<file path="src/rtl/byte_serial_add_ctrl_if.sv">
// Handshake and data bundle for the byte-serial adder: operand request side and result side.
interface byte_serial_add_ctrl_if #(
    parameter int NBYTES = 4
);
    logic                  in_val;
    logic                  in_rdy;
    logic [8*NBYTES-1:0]   in0;
    logic [8*NBYTES-1:0]   in1;
    logic                  cin;
    logic                  out_val;
    logic                  out_rdy;
    logic [8*NBYTES-1:0]   out;
    logic                  cout;
    logic                  ovf;

    modport master (
        output in_val, in0, in1, cin, out_rdy,
        input  in_rdy, out_val, out, cout, ovf
    );

    modport slave (
        input  in_val, in0, in1, cin, out_rdy,
        output in_rdy, out_val, out, cout, ovf
    );
endinterface

</file>
<file path="src/rtl/byte_serial_add_ctrl.sv">
// Wide add-with-carry built from one 8-bit adder slice stepped LSB byte first,
// with val/rdy handshakes on the operand and result sides.
module byte_serial_add_ctrl #(
    parameter int NBYTES = 4
) (
    input logic                  clk,
    input logic                  reset,
    byte_serial_add_ctrl_if.slave bus
);
    localparam int W     = 8 * NBYTES;
    localparam int IDX_W = (NBYTES > 1) ? $clog2(NBYTES) : 1;
    localparam logic [IDX_W-1:0] LAST_IDX = IDX_W'(NBYTES - 1);

    typedef enum logic [1:0] {
        IDLE,
        CALC,
        DONE
    } state_t;

    state_t           state;
    logic [W-1:0]     a_q;
    logic [W-1:0]     b_q;
    logic [W-1:0]     out_q;
    logic             carry_q;
    logic [IDX_W-1:0] idx_q;
    logic             in_rdy_q;
    logic             out_val_q;
    logic             cout_q;
    logic             ovf_q;

    logic [31:0]      bit_base;
    logic [7:0]       a_byte;
    logic [7:0]       b_byte;
    logic [8:0]       slice_sum;

    // The single shared 8-bit slice, steered by the byte index.
    always_comb begin
        bit_base  = 32'(idx_q) << 3;
        a_byte    = a_q[bit_base +: 8];
        b_byte    = b_q[bit_base +: 8];
        slice_sum = {1'b0, a_byte} + {1'b0, b_byte} + {8'd0, carry_q};
    end

    // NOTE: every register here uses non-blocking assignment so all state
    // advances together on the edge; the operand registers are reset too,
    // which keeps the slice inputs defined straight out of reset.
    always_ff @(posedge clk or posedge reset) begin
        if (reset) begin
            state     <= IDLE;
            a_q       <= '0;
            b_q       <= '0;
            out_q     <= '0;
            carry_q   <= 1'b0;
            idx_q     <= '0;
            in_rdy_q  <= 1'b1;
            out_val_q <= 1'b0;
            cout_q    <= 1'b0;
            ovf_q     <= 1'b0;
        end else begin
            case (state)
                IDLE: begin
                    if (bus.in_val) begin
                        a_q      <= bus.in0;
                        b_q      <= bus.in1;
                        carry_q  <= bus.cin;
                        idx_q    <= '0;
                        in_rdy_q <= 1'b0;
                        state    <= CALC;
                    end
                end
                CALC: begin
                    out_q[bit_base +: 8] <= slice_sum[7:0];
                    carry_q              <= slice_sum[8];
                    idx_q                <= idx_q + 1'b1;
                    if (idx_q == LAST_IDX) begin
                        // Top byte: its slice sees the operand sign bits directly.
                        cout_q    <= slice_sum[8];
                        ovf_q     <= (a_byte[7] == b_byte[7]) && (slice_sum[7] != a_byte[7]);
                        idx_q     <= '0;
                        out_val_q <= 1'b1;
                        state     <= DONE;
                    end
                end
                DONE: begin
                    if (bus.out_rdy) begin
                        out_val_q <= 1'b0;
                        in_rdy_q  <= 1'b1;
                        state     <= IDLE;
                    end
                end
                default: begin
                    out_val_q <= 1'b0;
                    in_rdy_q  <= 1'b1;
                    state     <= IDLE;
                end
            endcase
        end
    end

    assign bus.in_rdy  = in_rdy_q;
    assign bus.out_val = out_val_q;
    assign bus.out     = out_q;
    assign bus.cout    = cout_q;
    assign bus.ovf     = ovf_q;
endmodule
</file>
<file path="src/flat_wrapper.sv">
// flat-port wrapper written by rule: the top's interface ports become plain ports
module byte_serial_add_ctrl_flat 
#(
    parameter int NBYTES = 4
)
  (clk, reset, bus_in_val, bus_in0, bus_in1, bus_cin, bus_out_rdy, bus_in_rdy, bus_out_val, bus_out, bus_cout, bus_ovf);
  byte_serial_add_ctrl_if #(.NBYTES(NBYTES)) bus_i ();
  input logic clk;
  input logic reset;
  input wire logic [$bits(bus_i.in_val)-1:0] bus_in_val;
  input wire logic [$bits(bus_i.in0)-1:0] bus_in0;
  input wire logic [$bits(bus_i.in1)-1:0] bus_in1;
  input wire logic [$bits(bus_i.cin)-1:0] bus_cin;
  input wire logic [$bits(bus_i.out_rdy)-1:0] bus_out_rdy;
  output wire logic [$bits(bus_i.in_rdy)-1:0] bus_in_rdy;
  output wire logic [$bits(bus_i.out_val)-1:0] bus_out_val;
  output wire logic [$bits(bus_i.out)-1:0] bus_out;
  output wire logic [$bits(bus_i.cout)-1:0] bus_cout;
  output wire logic [$bits(bus_i.ovf)-1:0] bus_ovf;
  assign bus_i.in_val = bus_in_val;
  assign bus_i.in0 = bus_in0;
  assign bus_i.in1 = bus_in1;
  assign bus_i.cin = bus_cin;
  assign bus_i.out_rdy = bus_out_rdy;
  assign bus_in_rdy = bus_i.in_rdy;
  assign bus_out_val = bus_i.out_val;
  assign bus_out = bus_i.out;
  assign bus_cout = bus_i.cout;
  assign bus_ovf = bus_i.ovf;
  byte_serial_add_ctrl #(.NBYTES(NBYTES)) u_core (.clk(clk), .reset(reset), .bus(bus_i));
endmodule
</file>
<file path="config.mk">
export PLATFORM = ihp-sg13g2
export DESIGN_NAME = byte_serial_add_ctrl_flat
export DESIGN_NICKNAME = d
export VERILOG_FILES = /design/src/rtl/byte_serial_add_ctrl_if.sv /design/src/rtl/byte_serial_add_ctrl.sv /design/src/flat_wrapper.sv
export SDC_FILE = /design/constraint.sdc
export NUM_CORES = 1
export LEC_CHECK = 0
export BUFFER_PORTS_ARGS = -buffer_cell sg13g2_buf_2
export CAP_MARGIN = 20
export CORE_MARGIN = 25
export CORE_UTILIZATION = 55
export CTS_BUF_LIST = sg13g2_buf_16
export DETAILED_ROUTE_END_ITERATION = 12
export HOLD_SLACK_MARGIN = 0.06
export PLACE_DENSITY = 0.81
export SYNTH_ARGS = -nofsm -noshare
export SYNTH_HDL_FRONTEND = slang
export SYNTH_SLANG_ARGS = --single-unit
</file>
<file path="constraint.sdc">
create_clock -name clk -period 3.18 [get_ports clk]
set_input_delay 0.318 -clock clk [delete_from_list [all_inputs] [get_ports clk]]
set_output_delay 0.318 -clock clk [all_outputs]
set_load 0.01 [all_outputs]
</file>
=== Word level (Yosys, flattened, before mapping) ===
Index checks and enable logic that the tools add are counted.
Widths: inputs -> output; s select.

* Input port bits: 69
* Register bits after elaboration: 105
* Output and inout port bits: 36

* Reductions and logical operators: 9
* Equal/unequal tests: 8
* Multiplexer cells: 16
* Bitwise logic cells: 2
* Shift-type cells: 4
* Add/sub/neg operators: 4

{| class="wikitable"
|+ Operator list
! cell !! count
|-
| $shiftx 32x6->8 || 2
|-
| $neg 5->34 || 1
|-
| $shift 8x34->32 const A || 1
|-
| $shiftx 8x34->32 || 1
|-
| $bwmux 32 || 1
|-
| $mux 2 || 5
|-
| $add 8x8->9 || 1
|-
| $add 9x1->9 || 1
|-
| $reduce_and 3->1 || 3
|-
| $pmux 1 s3 || 2
|-
| $pmux 2 s3 || 1
|-
| $reduce_and 2->1 || 3
|-
| $mux 1 || 5
|-
| $eq 2x2->1 const B || 2
|-
| $ne 2x2->1 const B || 2
|-
| $pmux 2 s2 || 1
|-
| $add 2x1->2 const B || 1
|-
| $eq 2x1->1 const B || 1
|-
| $logic_not 2->1 || 1
|-
| $ne 2x1->1 const B || 1
|-
| $not 1->1 || 2
|-
| $pmux 1 s2 || 1
|-
| $reduce_bool 2->1 || 1
|-
| $eq 1x1->1 || 1
|-
| other kinds (2) || 2
|}

=== Depth between registers and ports, before layout ===
Gate-level depths: netlist (run 1).

* Depth in word-level cells: 5
* Mapped depth: 10

=== Worst setup path after synthesis (run 1) ===
Ideal clock, no wire load.

* Path type: reg2reg
* Start point: register u_core.idx_q[0]
* End point: register u_core.out_q[13] (netlist: u_core.bus.out[13])
* Path buffers: 4
* Period minus slack after synthesis: 1.513 ns
* Setup time: 0.123 ns
* Stages on the path, launching flop included: 11
* Slack: 1.667 ns
* Arrival time: 1.390 ns
* Path through: dfrbpq_1 -> buf_16 -> buf_16 -> mux4_1 -> a22oi_1 -> and2_1 -> a22oi_1 -> buf_2 -> buf_4 -> or4_2 -> nand4_1

* Cells in the longest elaborated chain, start to end: 5

{| class="wikitable"
|+ RTL lines
! element !! RTL line !! source
|-
| from (decl) || byte_serial_add_ctrl.sv:25 || <nowiki>logic [IDX_W-1:0] idx_q;</nowiki>
|-
| from (signal assigned) || byte_serial_add_ctrl.sv:74 || <nowiki>idx_q <= idx_q + 1'b1;</nowiki>
|-
| $shiftx 32x6->8 (on tied branches) || byte_serial_add_ctrl.sv:39, byte_serial_add_ctrl.sv:40 ||
|-
| $add 8x8->9 || byte_serial_add_ctrl.sv:41 || <nowiki>slice_sum = {1'b0, a_byte} + {1'b0, b_byte} + {8'd0, carry_q};</nowiki>
|-
| $add 9x1->9 || byte_serial_add_ctrl.sv:41 ||
|-
| $shiftx 8x34->32 || byte_serial_add_ctrl.sv:72 || <nowiki>out_q[bit_base +: 8] <= slice_sum[7:0];</nowiki>
|-
| $bwmux 32 (*) || byte_serial_add_ctrl.sv:72 ||
|-
| to (signal, indexed assignment) || byte_serial_add_ctrl.sv:72 ||
|-
| to (decl) || byte_serial_add_ctrl.sv:23 || <nowiki>logic [W-1:0] out_q;</nowiki>
|}

Mark *: on every way between the ends. The rest lies on a longest branch, timed or not.
A chain may end at the register's enable or synchronous reset.

=== Worst setup path after layout (run 1) ===
* Start point: register u_core.idx_q[1]
* End point: register u_core.out_q[13] (netlist: u_core.bus.out[13])

Same word-level chain as after synthesis.

==> results of run 1 <==
-- Yosys cell counts (all sizes together), types with 4 or more instances --
| library cell | instances | area [um^2] |
|---|---|---|
| mux4 | 16 | 610 |
| a22oi | 14 | 152 |
| dfrbpq | 105 | 5140 |
| a21oi | 6 | 54.4 |
| or2 | 4 | 38.1 |
| mux2 | 73 | 1320 |
| buf | 33 | 524 |
| nor2 | 18 | 131 |
| xor2 | 6 | 87.1 |
| nand3 | 13 | 118 |
| nand2b | 5 | 45.4 |
| xnor2 | 9 | 131 |
| or3 | 6 | 78.0 |
| nor3 | 16 | 145 |
| or4 | 6 | 92.5 |
| inv | 13 | 70.8 |
| a221oi | 9 | 131 |
| o21ai | 29 | 263 |
| and2 | 5 | 45.4 |
| nand2 | 30 | 218 |
-- layout by cell type, fill, tap and decap left out --
cell | netlist | routed
sg13g2_buf_1 | 18 | 46
sg13g2_or3_1 | 5 | 5
sg13g2_nand2_1 | 30 | 30
sg13g2_mux4_1 | 16 | 16
sg13g2_a221oi_1 | 9 | 9
sg13g2_nand3_1 | 13 | 13
sg13g2_buf_2 | 1 | 105
sg13g2_xnor2_1 | 9 | 9
sg13g2_nor3_1 | 16 | 16
sg13g2_nand4_1 | 3 | 3
sg13g2_and2_1 | 5 | 5
sg13g2_or4_1 | 3 | 3
sg13g2_buf_16 | 5 | 17
sg13g2_or2_2 | 1 | 1
sg13g2_or3_2 | 1 | 1
sg13g2_nor2_1 | 18 | 18
sg13g2_a22oi_1 | 14 | 14
sg13g2_mux2_1 | 73 | 73
sg13g2_xor2_1 | 6 | 6
sg13g2_dfrbpq_1 | 105 | 105
sg13g2_or4_2 | 3 | 3
sg13g2_a21o_1 | 1 | 1
sg13g2_nand2b_1 | 5 | 5
sg13g2_or2_1 | 3 | 3
sg13g2_nor2b_1 | 3 | 3
sg13g2_o21ai_1 | 29 | 29
sg13g2_and4_1 | 1 | 1
sg13g2_inv_1 | 13 | 20
sg13g2_a21oi_1 | 6 | 6
-- layer usage --
layer | share of wire | GRT usage | vias to the layer above
Metal2 | 0.52 | 0.185 | 1745
Metal1 | - | - | 1909
Metal3 | 0.46 | 0.123 | 85
Metal4 | 0.019 | 0.000537 | 2
Metal5 | 0.00059 | 0 | -
-- kinds of logic (layout without fill, tap and decap cells) --
family | after synthesis | in the layout | share of synthesized area
mux | 89 | 89 | 0.204
buf+inv | 46 | 188 | 0.0627
flops | 105 | 105 | 0.542
simple gates | 110 | 110 | 0.104
compound gates | 59 | 59 | 0.0646
xor+xnor | 15 | 15 | 0.0229
-- path summary, 6_finish.rpt --
path	startpoint	endpoint	slack, ps	depth (start not counted)
worst max-delay path	u_core.idx_q[1]	u_core.bus.out[13]	1040	8
worst min-delay path	u_core.bus.out[3]	u_core.bus.out[3]	280	2
worst max register to register	u_core.idx_q[1]	u_core.bus.out[13]	1040	8
worst min register to register	u_core.bus.out[3]	u_core.bus.out[3]	280	2
max in group asynchronous	reset	u_core.b_q[5]	1990	5
min in group asynchronous	reset	u_core.bus.out[17]	430	2
-- per-stage QoR --
step,setup slack [ps],std cells,util
2_1_floorplan,849,424,-
3_3_place_gp,1230,542,0.611
3_5_place_dp,1130,542,0.611
4_1_cts,1070,566,0.659
5_1_grt,905,566,0.659
6_report,1040,566,0.659
-- final cells by class --
type,count,area share
clock buffers,17,0.0697
clock inverters,7,0.00344
inverters,13,0.00640
multi-input cells,273,0.339
flip-flops and latches,105,0.465
repair buffers,151,0.116
-- sequential cells by signal (all words and copies together), names as in the netlist --
name	cells
u_core.idx_q	2
u_core.state	2
u_core.bus.out	32
u_core.bus.in_rdy	1
u_core.bus.cout	1
u_core.bus.out_val	1
u_core.bus.ovf	1
u_core.b_q	32
u_core.a_q	32
u_core.carry_q	1
-- critical path, stage by stage, from the launching register on --
cell	delay (ps)
sg13g2_dfrbpq_1	340
sg13g2_buf_1	310
sg13g2_mux4_1	350
sg13g2_a22oi_1	170
sg13g2_and2_1	150
sg13g2_a22oi_1	180
sg13g2_buf_1	190
sg13g2_or4_2	270
sg13g2_nand4_1	40
==> run_summary.xml, run 1 <==
<?xml version="1.0" encoding="UTF-8"?>
<metrics>
  <group name="cells_and_area">
    <metric name="final_layout_size_suffix_gt1_frac" unit="">0.224</metric>
    <metric name="layout.filler_cells" unit="">736</metric>
    <metric name="layout-area-overhead-vs-synth" unit="%">16.6</metric>
    <metric name="multiInputGateArea" unit="um^2">3750</metric>
    <metric name="insertedDiodeCount" unit="">0</metric>
    <metric name="final_design_area_no_fill" unit="um^2">11100</metric>
    <metric name="ff_latch_area" unit="um^2">5140</metric>
    <metric name="finalNetCount" unit="">630</metric>
  </group>
  <group name="status">
    <metric name="violations" unit="">max-fanout violations</metric>
    <metric name="outcome" unit="">finished, violations left</metric>
  </group>
  <group name="yosys">
    <metric name="post_synth_instance_area" unit="um^2">9490</metric>
    <metric name="avg_inst_size_synth" unit="um^2">22.4</metric>
    <metric name="net_count_synth" unit="">493</metric>
    <metric name="synth_seq_cells" unit="">105</metric>
    <metric name="number_of_warning_messages_in_the_yosys_log" unit="">1</metric>
    <metric name="syn_inst" unit="">424</metric>
    <metric name="yosysUniqueCellTypes" unit="">31</metric>
    <metric name="synth_seq_area_share" unit="">0.542</metric>
    <metric name="synthFlopType" unit="">sg13g2_dfrbpq_1</metric>
  </group>
  <group name="route">
    <metric name="number_of_drc_violations_after_detailed_routing" unit="">0</metric>
    <metric name="vias_per_cell" unit="">6.61</metric>
    <metric name="drt_wl_total" unit="um">18500</metric>
    <metric name="antenna_violating_nets_left" unit="">0</metric>
    <metric name="routedWlPerCell" unit="um">32.7</metric>
    <metric name="routed-wl-metal4" unit="um">354</metric>
    <metric name="drt-pass1-iter-count" unit="">4</metric>
    <metric name="wl_metal2" unit="um">9590</metric>
    <metric name="dr_total_vias" unit="">3741</metric>
    <metric name="wl_metal3" unit="um">8530</metric>
    <metric name="violation_count_after_the_first_detailed_routing_iteration" unit="">210</metric>
  </group>
  <group name="worst_hold_path">
    <metric name="worst_hold_path_type" unit="">flop to flop</metric>
  </group>
  <group name="timing">
    <metric name="rsz0062_at_grt" unit="">no</metric>
    <metric name="drv_fanout" unit="">1</metric>
    <metric name="final-hold-violation-count" unit="">0</metric>
    <metric name="tns" unit="ps">0</metric>
    <metric name="period_needed" unit="ps">2140</metric>
    <metric name="final_min_period_over_clock_period" unit="">0.672</metric>
    <metric name="timing.fmax" unit="MHz">468</metric>
    <metric name="fin_worst_skew" unit="ps">12.2</metric>
    <metric name="holdWs" unit="ps">281</metric>
    <metric name="setup_viol" unit="">0</metric>
    <metric name="slew_headroom" unit="">0.787</metric>
    <metric name="worst_slew_pin_slew" unit="ps">535</metric>
    <metric name="report.final.slew_viol_count" unit="">0</metric>
  </group>
  <group name="floorplan">
    <metric name="number_of_i_o_pins" unit="">105</metric>
    <metric name="well_tap_count" unit="">0</metric>
    <metric name="floorplan.rows" unit="">34</metric>
    <metric name="dieHeight" unit="um">181</metric>
    <metric name="core-area" unit="um^2">16800</metric>
    <metric name="die_width" unit="um">181</metric>
    <metric name="starting_density_of_the_core" unit="">0.566</metric>
    <metric name="floorplan.die_area" unit="um^2">32900</metric>
  </group>
  <group name="global_routing">
    <metric name="total_overflow_reported_by_the_global_router" unit="">0</metric>
    <metric name="global_route_wire_length_before_repair" unit="um">28100</metric>
    <metric name="number_of_antenna_violations_at_the_first_check_in_global_routing" unit="">0</metric>
    <metric name="maximum_number_of_pins_on_one_net_before_global_route_repair" unit="">17</metric>
    <metric name="grt_pass1_vias" unit="">3922</metric>
    <metric name="global_route.usage.total" unit="">0.0753</metric>
  </group>
  <group name="place">
    <metric name="dpl.hpwl" unit="um">14700</metric>
    <metric name="placed_area" unit="um^2">10300</metric>
    <metric name="place.port_buffers" unit="">104</metric>
    <metric name="gpl.final_weighted_congestion" unit="">0.536</metric>
  </group>
  <group name="clock_tree">
    <metric name="clock_latency" unit="ps">220</metric>
    <metric name="cts_tree" unit="">done</metric>
    <metric name="clock_path_buffers" unit="">2</metric>
    <metric name="ctsHtreeMaxLevel" unit="">4</metric>
    <metric name="cts_sinks" unit="">105</metric>
    <metric name="path_clk_slew" unit="ps">30</metric>
    <metric name="postCtsResizedCells" unit="">0</metric>
    <metric name="clock_tree.root_cell" unit="">sg13g2_buf_16</metric>
    <metric name="cts_post_setup_buffers_inserted" unit="">0</metric>
    <metric name="cts_hold_repair.buffers" unit="">0</metric>
    <metric name="cts-buffers-inserted" unit="">17</metric>
  </group>
  <group name="setup_path">
    <metric name="timing.setup.critical_path_class" unit="">flop to flop</metric>
    <metric name="timing.critical_path.to_type" unit="">flop</metric>
    <metric name="timing.critical_path.fanout_max" unit="">8</metric>
    <metric name="worstPathArrival" unit="ps">2220</metric>
    <metric name="crit_path_start_kind" unit="">flop</metric>
    <metric name="required" unit="ps">3260</metric>
  </group>
  <group name="job">
    <metric name="cap_viol_max_count" unit="">0</metric>
  </group>
</metrics>
Power of run 1 is left out: the tool's default activity adds up to more than one toggle a clock period on the data nets, which glitch-free logic cannot reach.
==> run 2: changes to the inputs <==
--- a/config.mk
+++ b/config.mk
@@ -8,11 +8,11 @@
 export BUFFER_PORTS_ARGS = -buffer_cell sg13g2_buf_2
 export CAP_MARGIN = 20
 export CORE_MARGIN = 25
-export CORE_UTILIZATION = 55
+export CORE_UTILIZATION = 51
 export CTS_BUF_LIST = sg13g2_buf_16
 export DETAILED_ROUTE_END_ITERATION = 12
 export HOLD_SLACK_MARGIN = 0.06
-export PLACE_DENSITY = 0.81
+export PLACE_DENSITY = 0.79
 export SYNTH_ARGS = -nofsm -noshare
 export SYNTH_HDL_FRONTEND = slang
 export SYNTH_SLANG_ARGS = --single-unit
==> constraint.sdc (replaced) <==
create_clock -name clk -period 1.7 [get_ports clk]
set_input_delay 0.17 -clock clk [delete_from_list [all_inputs] [get_ports clk]]
set_output_delay 0.17 -clock clk [all_outputs]
set_load 0.01 [all_outputs]
==> run 2 against run 1 <==
The flow still finishes with violations (max-fanout violations). First-iteration DRC count fell by 22%. Non-clock buffer count rose by 22. Cell area rose by 2.6%. Worst setup slack got worse by 940 ps. Core utilization fell by 2.8 points. Global-route usage fell by 0.44 points. Register-to-register slack got worse by 940 ps. Via count fell by 0.67%. Critical path depth did not move. Die area rose by 5.7%. Sequential cell count did not move. Critical endpoint is now u_core.bus.out[21]. Largest cell class unchanged.
==> run_summary.xml, run 2 (synthesized netlist as in run 1, its figures left out) <==
<?xml version="1.0" encoding="UTF-8"?>
<metrics>
  <group name="status">
    <metric name="outcome" unit="">finished, violations left</metric>
    <metric name="violations" unit="">max-fanout violations</metric>
  </group>
  <group name="global_routing">
    <metric name="use_metal3" unit="">0.116</metric>
    <metric name="total_overflow_reported_by_the_global_router" unit="">0</metric>
    <metric name="global_route_track_usage_on_metal2" unit="">0.173</metric>
    <metric name="global_route_wire_length_before_repair" unit="um">27600</metric>
    <metric name="maximum_number_of_pins_on_one_net_before_global_route_repair" unit="">17</metric>
    <metric name="global_route.usage.total" unit="">0.0709</metric>
    <metric name="global_route.usage.metal4" unit="">0.000911</metric>
    <metric name="globalRoute.busiestLayer" unit="">Metal2</metric>
    <metric name="grt_pass1_vias" unit="">3945</metric>
    <metric name="number_of_antenna_violations_at_the_first_check_in_global_routing" unit="">0</metric>
  </group>
  <group name="timing">
    <metric name="final_min_period_over_clock_period" unit="">0.939</metric>
    <metric name="timing.fmax" unit="MHz">627</metric>
    <metric name="fin_worst_skew" unit="ps">11.4</metric>
    <metric name="final-hold-violation-count" unit="">0</metric>
    <metric name="report.final.slew_viol_count" unit="">0</metric>
    <metric name="slew_headroom" unit="">0.846</metric>
    <metric name="period_needed" unit="ps">1600</metric>
    <metric name="setup_viol" unit="">0</metric>
    <metric name="drv_fanout" unit="">1</metric>
    <metric name="tns" unit="ps">0</metric>
    <metric name="rsz0062_at_grt" unit="">no</metric>
    <metric name="setup_ws_post_layout" unit="ps">104</metric>
    <metric name="worst_slew_pin_slew" unit="ps">386</metric>
  </group>
  <group name="floorplan">
    <metric name="number_of_i_o_pins" unit="">105</metric>
    <metric name="floorplan.die_area" unit="um^2">34700</metric>
    <metric name="starting_density_of_the_core" unit="">0.528</metric>
    <metric name="floorplan.rows" unit="">35</metric>
    <metric name="core-area" unit="um^2">18000</metric>
    <metric name="well_tap_count" unit="">0</metric>
    <metric name="dieHeight" unit="um">186</metric>
    <metric name="die_width" unit="um">186</metric>
  </group>
  <group name="route">
    <metric name="antenna_violating_nets_left" unit="">0</metric>
    <metric name="drt-pass1-iter-count" unit="">4</metric>
    <metric name="violation_count_after_the_first_detailed_routing_iteration" unit="">164</metric>
    <metric name="wl_metal3" unit="um">8380</metric>
    <metric name="dr_total_vias" unit="">3716</metric>
    <metric name="number_of_drc_violations_after_detailed_routing" unit="">0</metric>
    <metric name="routedWlPerCell" unit="um">31.0</metric>
    <metric name="routed-wl-metal4" unit="um">312</metric>
    <metric name="drt_wl_total" unit="um">18200</metric>
    <metric name="wl_metal2" unit="um">9520</metric>
    <metric name="vias_per_cell" unit="">6.32</metric>
  </group>
  <group name="setup_path">
    <metric name="crit_path_start_kind" unit="">flop</metric>
    <metric name="worst_r2r_path_depth" unit="">8</metric>
    <metric name="critical_path.most_common_cell" unit="">sg13g2_a22oi_1</metric>
    <metric name="timing.critical_path.fanout_max" unit="">8</metric>
    <metric name="crit_path_max_incr_delay" unit="ps">270</metric>
    <metric name="worst_path_dominant_cell_family" unit="">simple AND/OR/NAND/NOR gates</metric>
    <metric name="timing.critical_path.to_type" unit="">flop</metric>
    <metric name="regToRegEndpoint" unit="">u_core.bus.out[21]</metric>
    <metric name="timing.rr.start" unit="">u_core.idx_q[1]</metric>
    <metric name="required" unit="ps">1790</metric>
    <metric name="worstPathArrival" unit="ps">1680</metric>
    <metric name="cp_cell_sequence" unit="">buf_8 -&gt; mux4_1 -&gt; a22oi_1 -&gt; and2_1 -&gt; a22oi_1 -&gt; buf_2 -&gt; or4_2 -&gt; nand4_1</metric>
    <metric name="crit_path_top_delay_cell" unit="">sg13g2_mux4_1</metric>
    <metric name="timing.setup.critical_path_class" unit="">flop to flop</metric>
    <metric name="timing.critical_path.buf_inv" unit="">2</metric>
    <metric name="timing.reg2reg.setup_slack" unit="ps">100</metric>
  </group>
  <group name="job">
    <metric name="cap_viol_max_count" unit="">0</metric>
  </group>
  <group name="cells_and_area">
    <metric name="finalNetCount" unit="">652</metric>
    <metric name="commonest_cells_after_routing_fill_and_taps_aside" unit="">sg13g2_buf_2 (116), sg13g2_dfrbpq_1 (105), sg13g2_mux2_1 (73)</metric>
    <metric name="most_frequent_standard_cell_in_the_layout_excluding_fill_and_tap_cells" unit="">sg13g2_buf_2</metric>
    <metric name="insertedDiodeCount" unit="">0</metric>
    <metric name="layout-area-overhead-vs-synth" unit="%">19.6</metric>
    <metric name="final_layout_size_suffix_gt1_frac" unit="">0.248</metric>
  </group>
  <group name="clock_tree">
    <metric name="clock_path_buffers" unit="">2</metric>
    <metric name="cts_hold_repair.buffers" unit="">0</metric>
    <metric name="cts-buffers-inserted" unit="">17</metric>
    <metric name="cts_sinks" unit="">105</metric>
    <metric name="clock_latency" unit="ps">220</metric>
    <metric name="clock_tree.root_cell" unit="">sg13g2_buf_16</metric>
    <metric name="path_clk_slew" unit="ps">30</metric>
    <metric name="cts_tree" unit="">done</metric>
    <metric name="ctsHtreeMaxLevel" unit="">4</metric>
  </group>
  <group name="worst_hold_path">
    <metric name="timing.hold.worst_path_depth" unit="">2</metric>
    <metric name="hp-start" unit="">bus_in1[27]</metric>
    <metric name="worst_hold_path_type" unit="">primary input to flop</metric>
    <metric name="hold_path_end" unit="">u_core.b_q[27]</metric>
  </group>
  <group name="place">
    <metric name="placement.setup.worst_slack" unit="ps">9.11</metric>
    <metric name="place.port_buffers" unit="">104</metric>
    <metric name="dpl.hpwl" unit="um">14600</metric>
    <metric name="gpl.final_weighted_congestion" unit="">0.545</metric>
  </group>
</metrics>
[run 2: cell count changes in the layout (fill, tap and decap cells not counted), sizes merged]
cell  previous run  this run
buf            168       190
[run 2: layer usage]
metal | part of all wire | vias up
Metal1 | - | 1953
Metal2 | 0.52 | 1681
Metal4 | 0.017 | 2
Metal5 | 0.00011 | -
Metal3 | 0.46 | 80
[run 2: final cells by class]
cell class / instances / area [um^2]
multi-input cells: 273 / 3750
flip-flops and latches: 105 / 5140
inverters: 13 / 72.6
clock buffers: 17 / 771
fillers: 840 / 6620
repair buffers: 173 / 1570
clock inverters: 7 / 38.1
[run 2: stage by stage]
stage	cell area [um^2]	util	hold WS [ps]	instances
finish	11300	0.631	142	588
global route	11300	0.631	114	588
CTS	11300	0.629	122	586
detailed placement	10500	0.583	274	561
global placement	10500	0.583	271	561
floorplan	9490	-	278	424
[run 2: worst max path at each step]
stage	from	to	slack, ps	cells past startpoint
final	u_core.idx_q[1]	u_core.bus.out[21]	100	8
after global routing	u_core.idx_q[1]	u_core.bus.out[21]	5	8
after CTS	u_core.idx_q[1]	u_core.bus.out[21]	20	8
after detailed placement	u_core.idx_q[0]	u_core.bus.out[15]	9	7
after global placement	u_core.idx_q[1]	u_core.bus.out[5]	100	8
after floorplan	u_core.idx_q[0]	u_core.bus.out[13]	190	10
[run 2: timing repair]
action                                  in CTS  in global routing
endpoints found under the setup margin       2                 17
setup buffers                                1                  2
gates resized for setup                      0                  7
cloned                                       0                  0
pin swaps                                    1                  2
Power of run 2 is left out for the same reason.
==> run 3: changes to the inputs <==
--- a/config.mk
+++ b/config.mk
@@ -5,6 +5,7 @@
 export SDC_FILE = /design/constraint.sdc
 export NUM_CORES = 1
 export LEC_CHECK = 0
+export ABC_CLOCK_PERIOD_IN_PS = 1700
 export BUFFER_PORTS_ARGS = -buffer_cell sg13g2_buf_2
 export CAP_MARGIN = 20
 export CORE_MARGIN = 25
@@ -12,6 +13,7 @@
 export CTS_BUF_LIST = sg13g2_buf_16
 export DETAILED_ROUTE_END_ITERATION = 12
 export HOLD_SLACK_MARGIN = 0.06
+export MAX_ROUTING_LAYER = Metal4
 export PLACE_DENSITY = 0.79
 export SYNTH_ARGS = -nofsm -noshare
 export SYNTH_HDL_FRONTEND = slang
==> run 3 against run 2 <==
The run still ends with max-fanout violations unresolved. Critical endpoint is now u_core.bus.out[15]. Global-route usage up 2.7 points. Hold slack better by 2.7 ps. Clock skew down 0.85 ps. Sequential cell count unchanged. Largest cell class unchanged. Sequential share of layout area about the same. First-iteration DRC count up 12%. Cell count unchanged.
==> run_summary.xml, run 3 (synthesized netlist as in run 1, its figures left out) <==
<?xml version="1.0" encoding="UTF-8"?>
<metrics>
  <group name="global_routing">
    <metric name="total_overflow_reported_by_the_global_router" unit="">0</metric>
    <metric name="global_route_wire_length_before_repair" unit="um">27700</metric>
    <metric name="use_metal3" unit="">0.117</metric>
    <metric name="grt_pass1_vias" unit="">3956</metric>
    <metric name="globalRoute.busiestLayer" unit="">Metal2</metric>
    <metric name="global_route.usage.total" unit="">0.0984</metric>
    <metric name="number_of_antenna_violations_at_the_first_check_in_global_routing" unit="">0</metric>
    <metric name="global_route_track_usage_on_metal2" unit="">0.172</metric>
    <metric name="global_route.usage.metal4" unit="">0.000911</metric>
    <metric name="maximum_number_of_pins_on_one_net_before_global_route_repair" unit="">17</metric>
  </group>
  <group name="floorplan">
    <metric name="die_width" unit="um">186</metric>
    <metric name="number_of_i_o_pins" unit="">105</metric>
    <metric name="starting_density_of_the_core" unit="">0.528</metric>
    <metric name="floorplan.rows" unit="">35</metric>
    <metric name="well_tap_count" unit="">0</metric>
    <metric name="floorplan.die_area" unit="um^2">34700</metric>
    <metric name="dieHeight" unit="um">186</metric>
    <metric name="core-area" unit="um^2">18000</metric>
  </group>
  <group name="timing">
    <metric name="tns" unit="ps">0</metric>
    <metric name="holdWs" unit="ps">144</metric>
    <metric name="timing.fmax" unit="MHz">627</metric>
    <metric name="final_min_period_over_clock_period" unit="">0.938</metric>
    <metric name="report.final.slew_viol_count" unit="">0</metric>
    <metric name="fin_worst_skew" unit="ps">10.6</metric>
    <metric name="rsz0062_at_grt" unit="">no</metric>
    <metric name="final-hold-violation-count" unit="">0</metric>
    <metric name="worst_slew_pin_slew" unit="ps">345</metric>
    <metric name="slew_headroom" unit="">0.862</metric>
    <metric name="setup_viol" unit="">0</metric>
    <metric name="period_needed" unit="ps">1600</metric>
    <metric name="drv_fanout" unit="">1</metric>
  </group>
  <group name="route">
    <metric name="wl_metal3" unit="um">8380</metric>
    <metric name="drt-pass1-iter-count" unit="">4</metric>
    <metric name="wl_metal2" unit="um">9390</metric>
    <metric name="drt_wl_total" unit="um">18200</metric>
    <metric name="violation_count_after_the_first_detailed_routing_iteration" unit="">183</metric>
    <metric name="number_of_drc_violations_after_detailed_routing" unit="">0</metric>
    <metric name="vias_per_cell" unit="">6.35</metric>
    <metric name="antenna_violating_nets_left" unit="">0</metric>
    <metric name="dr_total_vias" unit="">3731</metric>
    <metric name="routed-wl-metal4" unit="um">422</metric>
    <metric name="routedWlPerCell" unit="um">30.9</metric>
  </group>
  <group name="cells_and_area">
    <metric name="layoutNonFillerInstCount" unit="">588</metric>
    <metric name="finalNetCount" unit="">652</metric>
    <metric name="most_frequent_standard_cell_in_the_layout_excluding_fill_and_tap_cells" unit="">sg13g2_buf_2</metric>
    <metric name="layout-area-overhead-vs-synth" unit="%">19.6</metric>
    <metric name="commonest_cells_after_routing_fill_and_taps_aside" unit="">sg13g2_buf_2 (115), sg13g2_dfrbpq_1 (105), sg13g2_mux2_1 (73)</metric>
    <metric name="final_layout_size_suffix_gt1_frac" unit="">0.247</metric>
    <metric name="utilization" unit="">0.631</metric>
    <metric name="insertedDiodeCount" unit="">0</metric>
  </group>
  <group name="setup_path">
    <metric name="timing.reg2reg.setup_slack" unit="ps">100</metric>
    <metric name="timing.critical_path.to_type" unit="">flop</metric>
    <metric name="required" unit="ps">1780</metric>
    <metric name="timing.rr.start" unit="">u_core.idx_q[1]</metric>
    <metric name="critical_path.most_common_cell" unit="">sg13g2_a22oi_1</metric>
    <metric name="crit_path_top_delay_cell" unit="">sg13g2_mux4_1</metric>
    <metric name="crit_path_start_kind" unit="">flop</metric>
    <metric name="worst_r2r_path_depth" unit="">8</metric>
    <metric name="timing.critical_path.fanout_max" unit="">8</metric>
    <metric name="setup.worst_path.start" unit="">u_core.idx_q[1]</metric>
    <metric name="timing.setup.critical_path_class" unit="">flop to flop</metric>
    <metric name="regToRegEndpoint" unit="">u_core.bus.out[15]</metric>
    <metric name="crit_path_max_incr_delay" unit="ps">300</metric>
    <metric name="worstPathArrival" unit="ps">1680</metric>
    <metric name="cp_cell_sequence" unit="">buf_2 -&gt; mux4_1 -&gt; a22oi_1 -&gt; o21ai_1 -&gt; and2_1 -&gt; buf_1 -&gt; a22oi_1 -&gt; nand3_1</metric>
  </group>
  <group name="clock_tree">
    <metric name="clock_latency" unit="ps">220</metric>
    <metric name="cts_sinks" unit="">105</metric>
    <metric name="ctsHtreeMaxLevel" unit="">4</metric>
    <metric name="path_clk_slew" unit="ps">30</metric>
    <metric name="clock_path_buffers" unit="">2</metric>
    <metric name="cts-buffers-inserted" unit="">17</metric>
    <metric name="cts_tree" unit="">done</metric>
    <metric name="clock_tree.root_cell" unit="">sg13g2_buf_16</metric>
  </group>
  <group name="worst_hold_path">
    <metric name="hold_path_end" unit="">u_core.b_q[27]</metric>
    <metric name="worst_hold_path_type" unit="">primary input to flop</metric>
    <metric name="hp-start" unit="">bus_in1[27]</metric>
    <metric name="timing.hold.worst_path_depth" unit="">2</metric>
  </group>
  <group name="job">
    <metric name="cap_viol_max_count" unit="">0</metric>
  </group>
  <group name="place">
    <metric name="dp.cells" unit="">561</metric>
    <metric name="dpl.hpwl" unit="um">14600</metric>
    <metric name="gpl.final_weighted_congestion" unit="">0.678</metric>
    <metric name="place.port_buffers" unit="">104</metric>
  </group>
  <group name="status">
    <metric name="violations" unit="">max-fanout violations</metric>
    <metric name="outcome" unit="">finished, violations left</metric>
  </group>
</metrics>
run 3: cell types whose count changed in the layout (fill, tap and decap cells not counted):
cell,delta
sg13g2_buf_2,-1
sg13g2_buf_1,+1
run 3: per-stage QoR:
step	worst slack, ps	area, um^2
floorplan	187	9490
global placement	105	10500
detailed placement	9.11	10500
CTS	21.4	11300
global route	7.01	11300
finish	105	11300
run 3: layer usage:
metal	part of all wire	vias to the layer above
Metal1	-	1957
Metal2	0.52	1685
Metal3	0.46	89
Metal4	0.023	0
Metal5	0	-
run 3: timing repair:
action | CTS | global route
hold buffers | 0 | 0
resized for setup | 0 | 6
pin swaps | 1 | 2
setup buffers | 1 | 2
endpoints found under the setup margin | 2 | 17
hold endpoints to repair | 0 | 0
run 3: how the worst max path moves through the flow:
stage                                     to  slack (ps)  cells after the start
after floorplan           u_core.bus.out[13]         190                     10
after global placement     u_core.bus.out[5]         100                      8
after detailed placement  u_core.bus.out[15]           9                      7
after CTS                 u_core.bus.out[21]          20                      8
after global routing       u_core.bus.out[7]           7                      9
final                     u_core.bus.out[15]         100                      8
run 3: layout make-up:
type | count | area, um^2
clock buffer | 17 | 771
clock inverter | 7 | 38.1
fill | 839 | 6630
inverter | 13 | 72.6
multi-input combinational | 273 | 3750
sequential | 105 | 5140
timing repair buffer | 173 | 1570
run 3: critical path: cells and delay by family (launching register included):
kind	cells	cell delay (ps)
muxes	1	300
buffers and inverters	2	290
AOI/OAI and AO/OA	3	400
and+or+nand+nor	2	240
DFF	1	250
Power of run 3 is left out for the same reason.
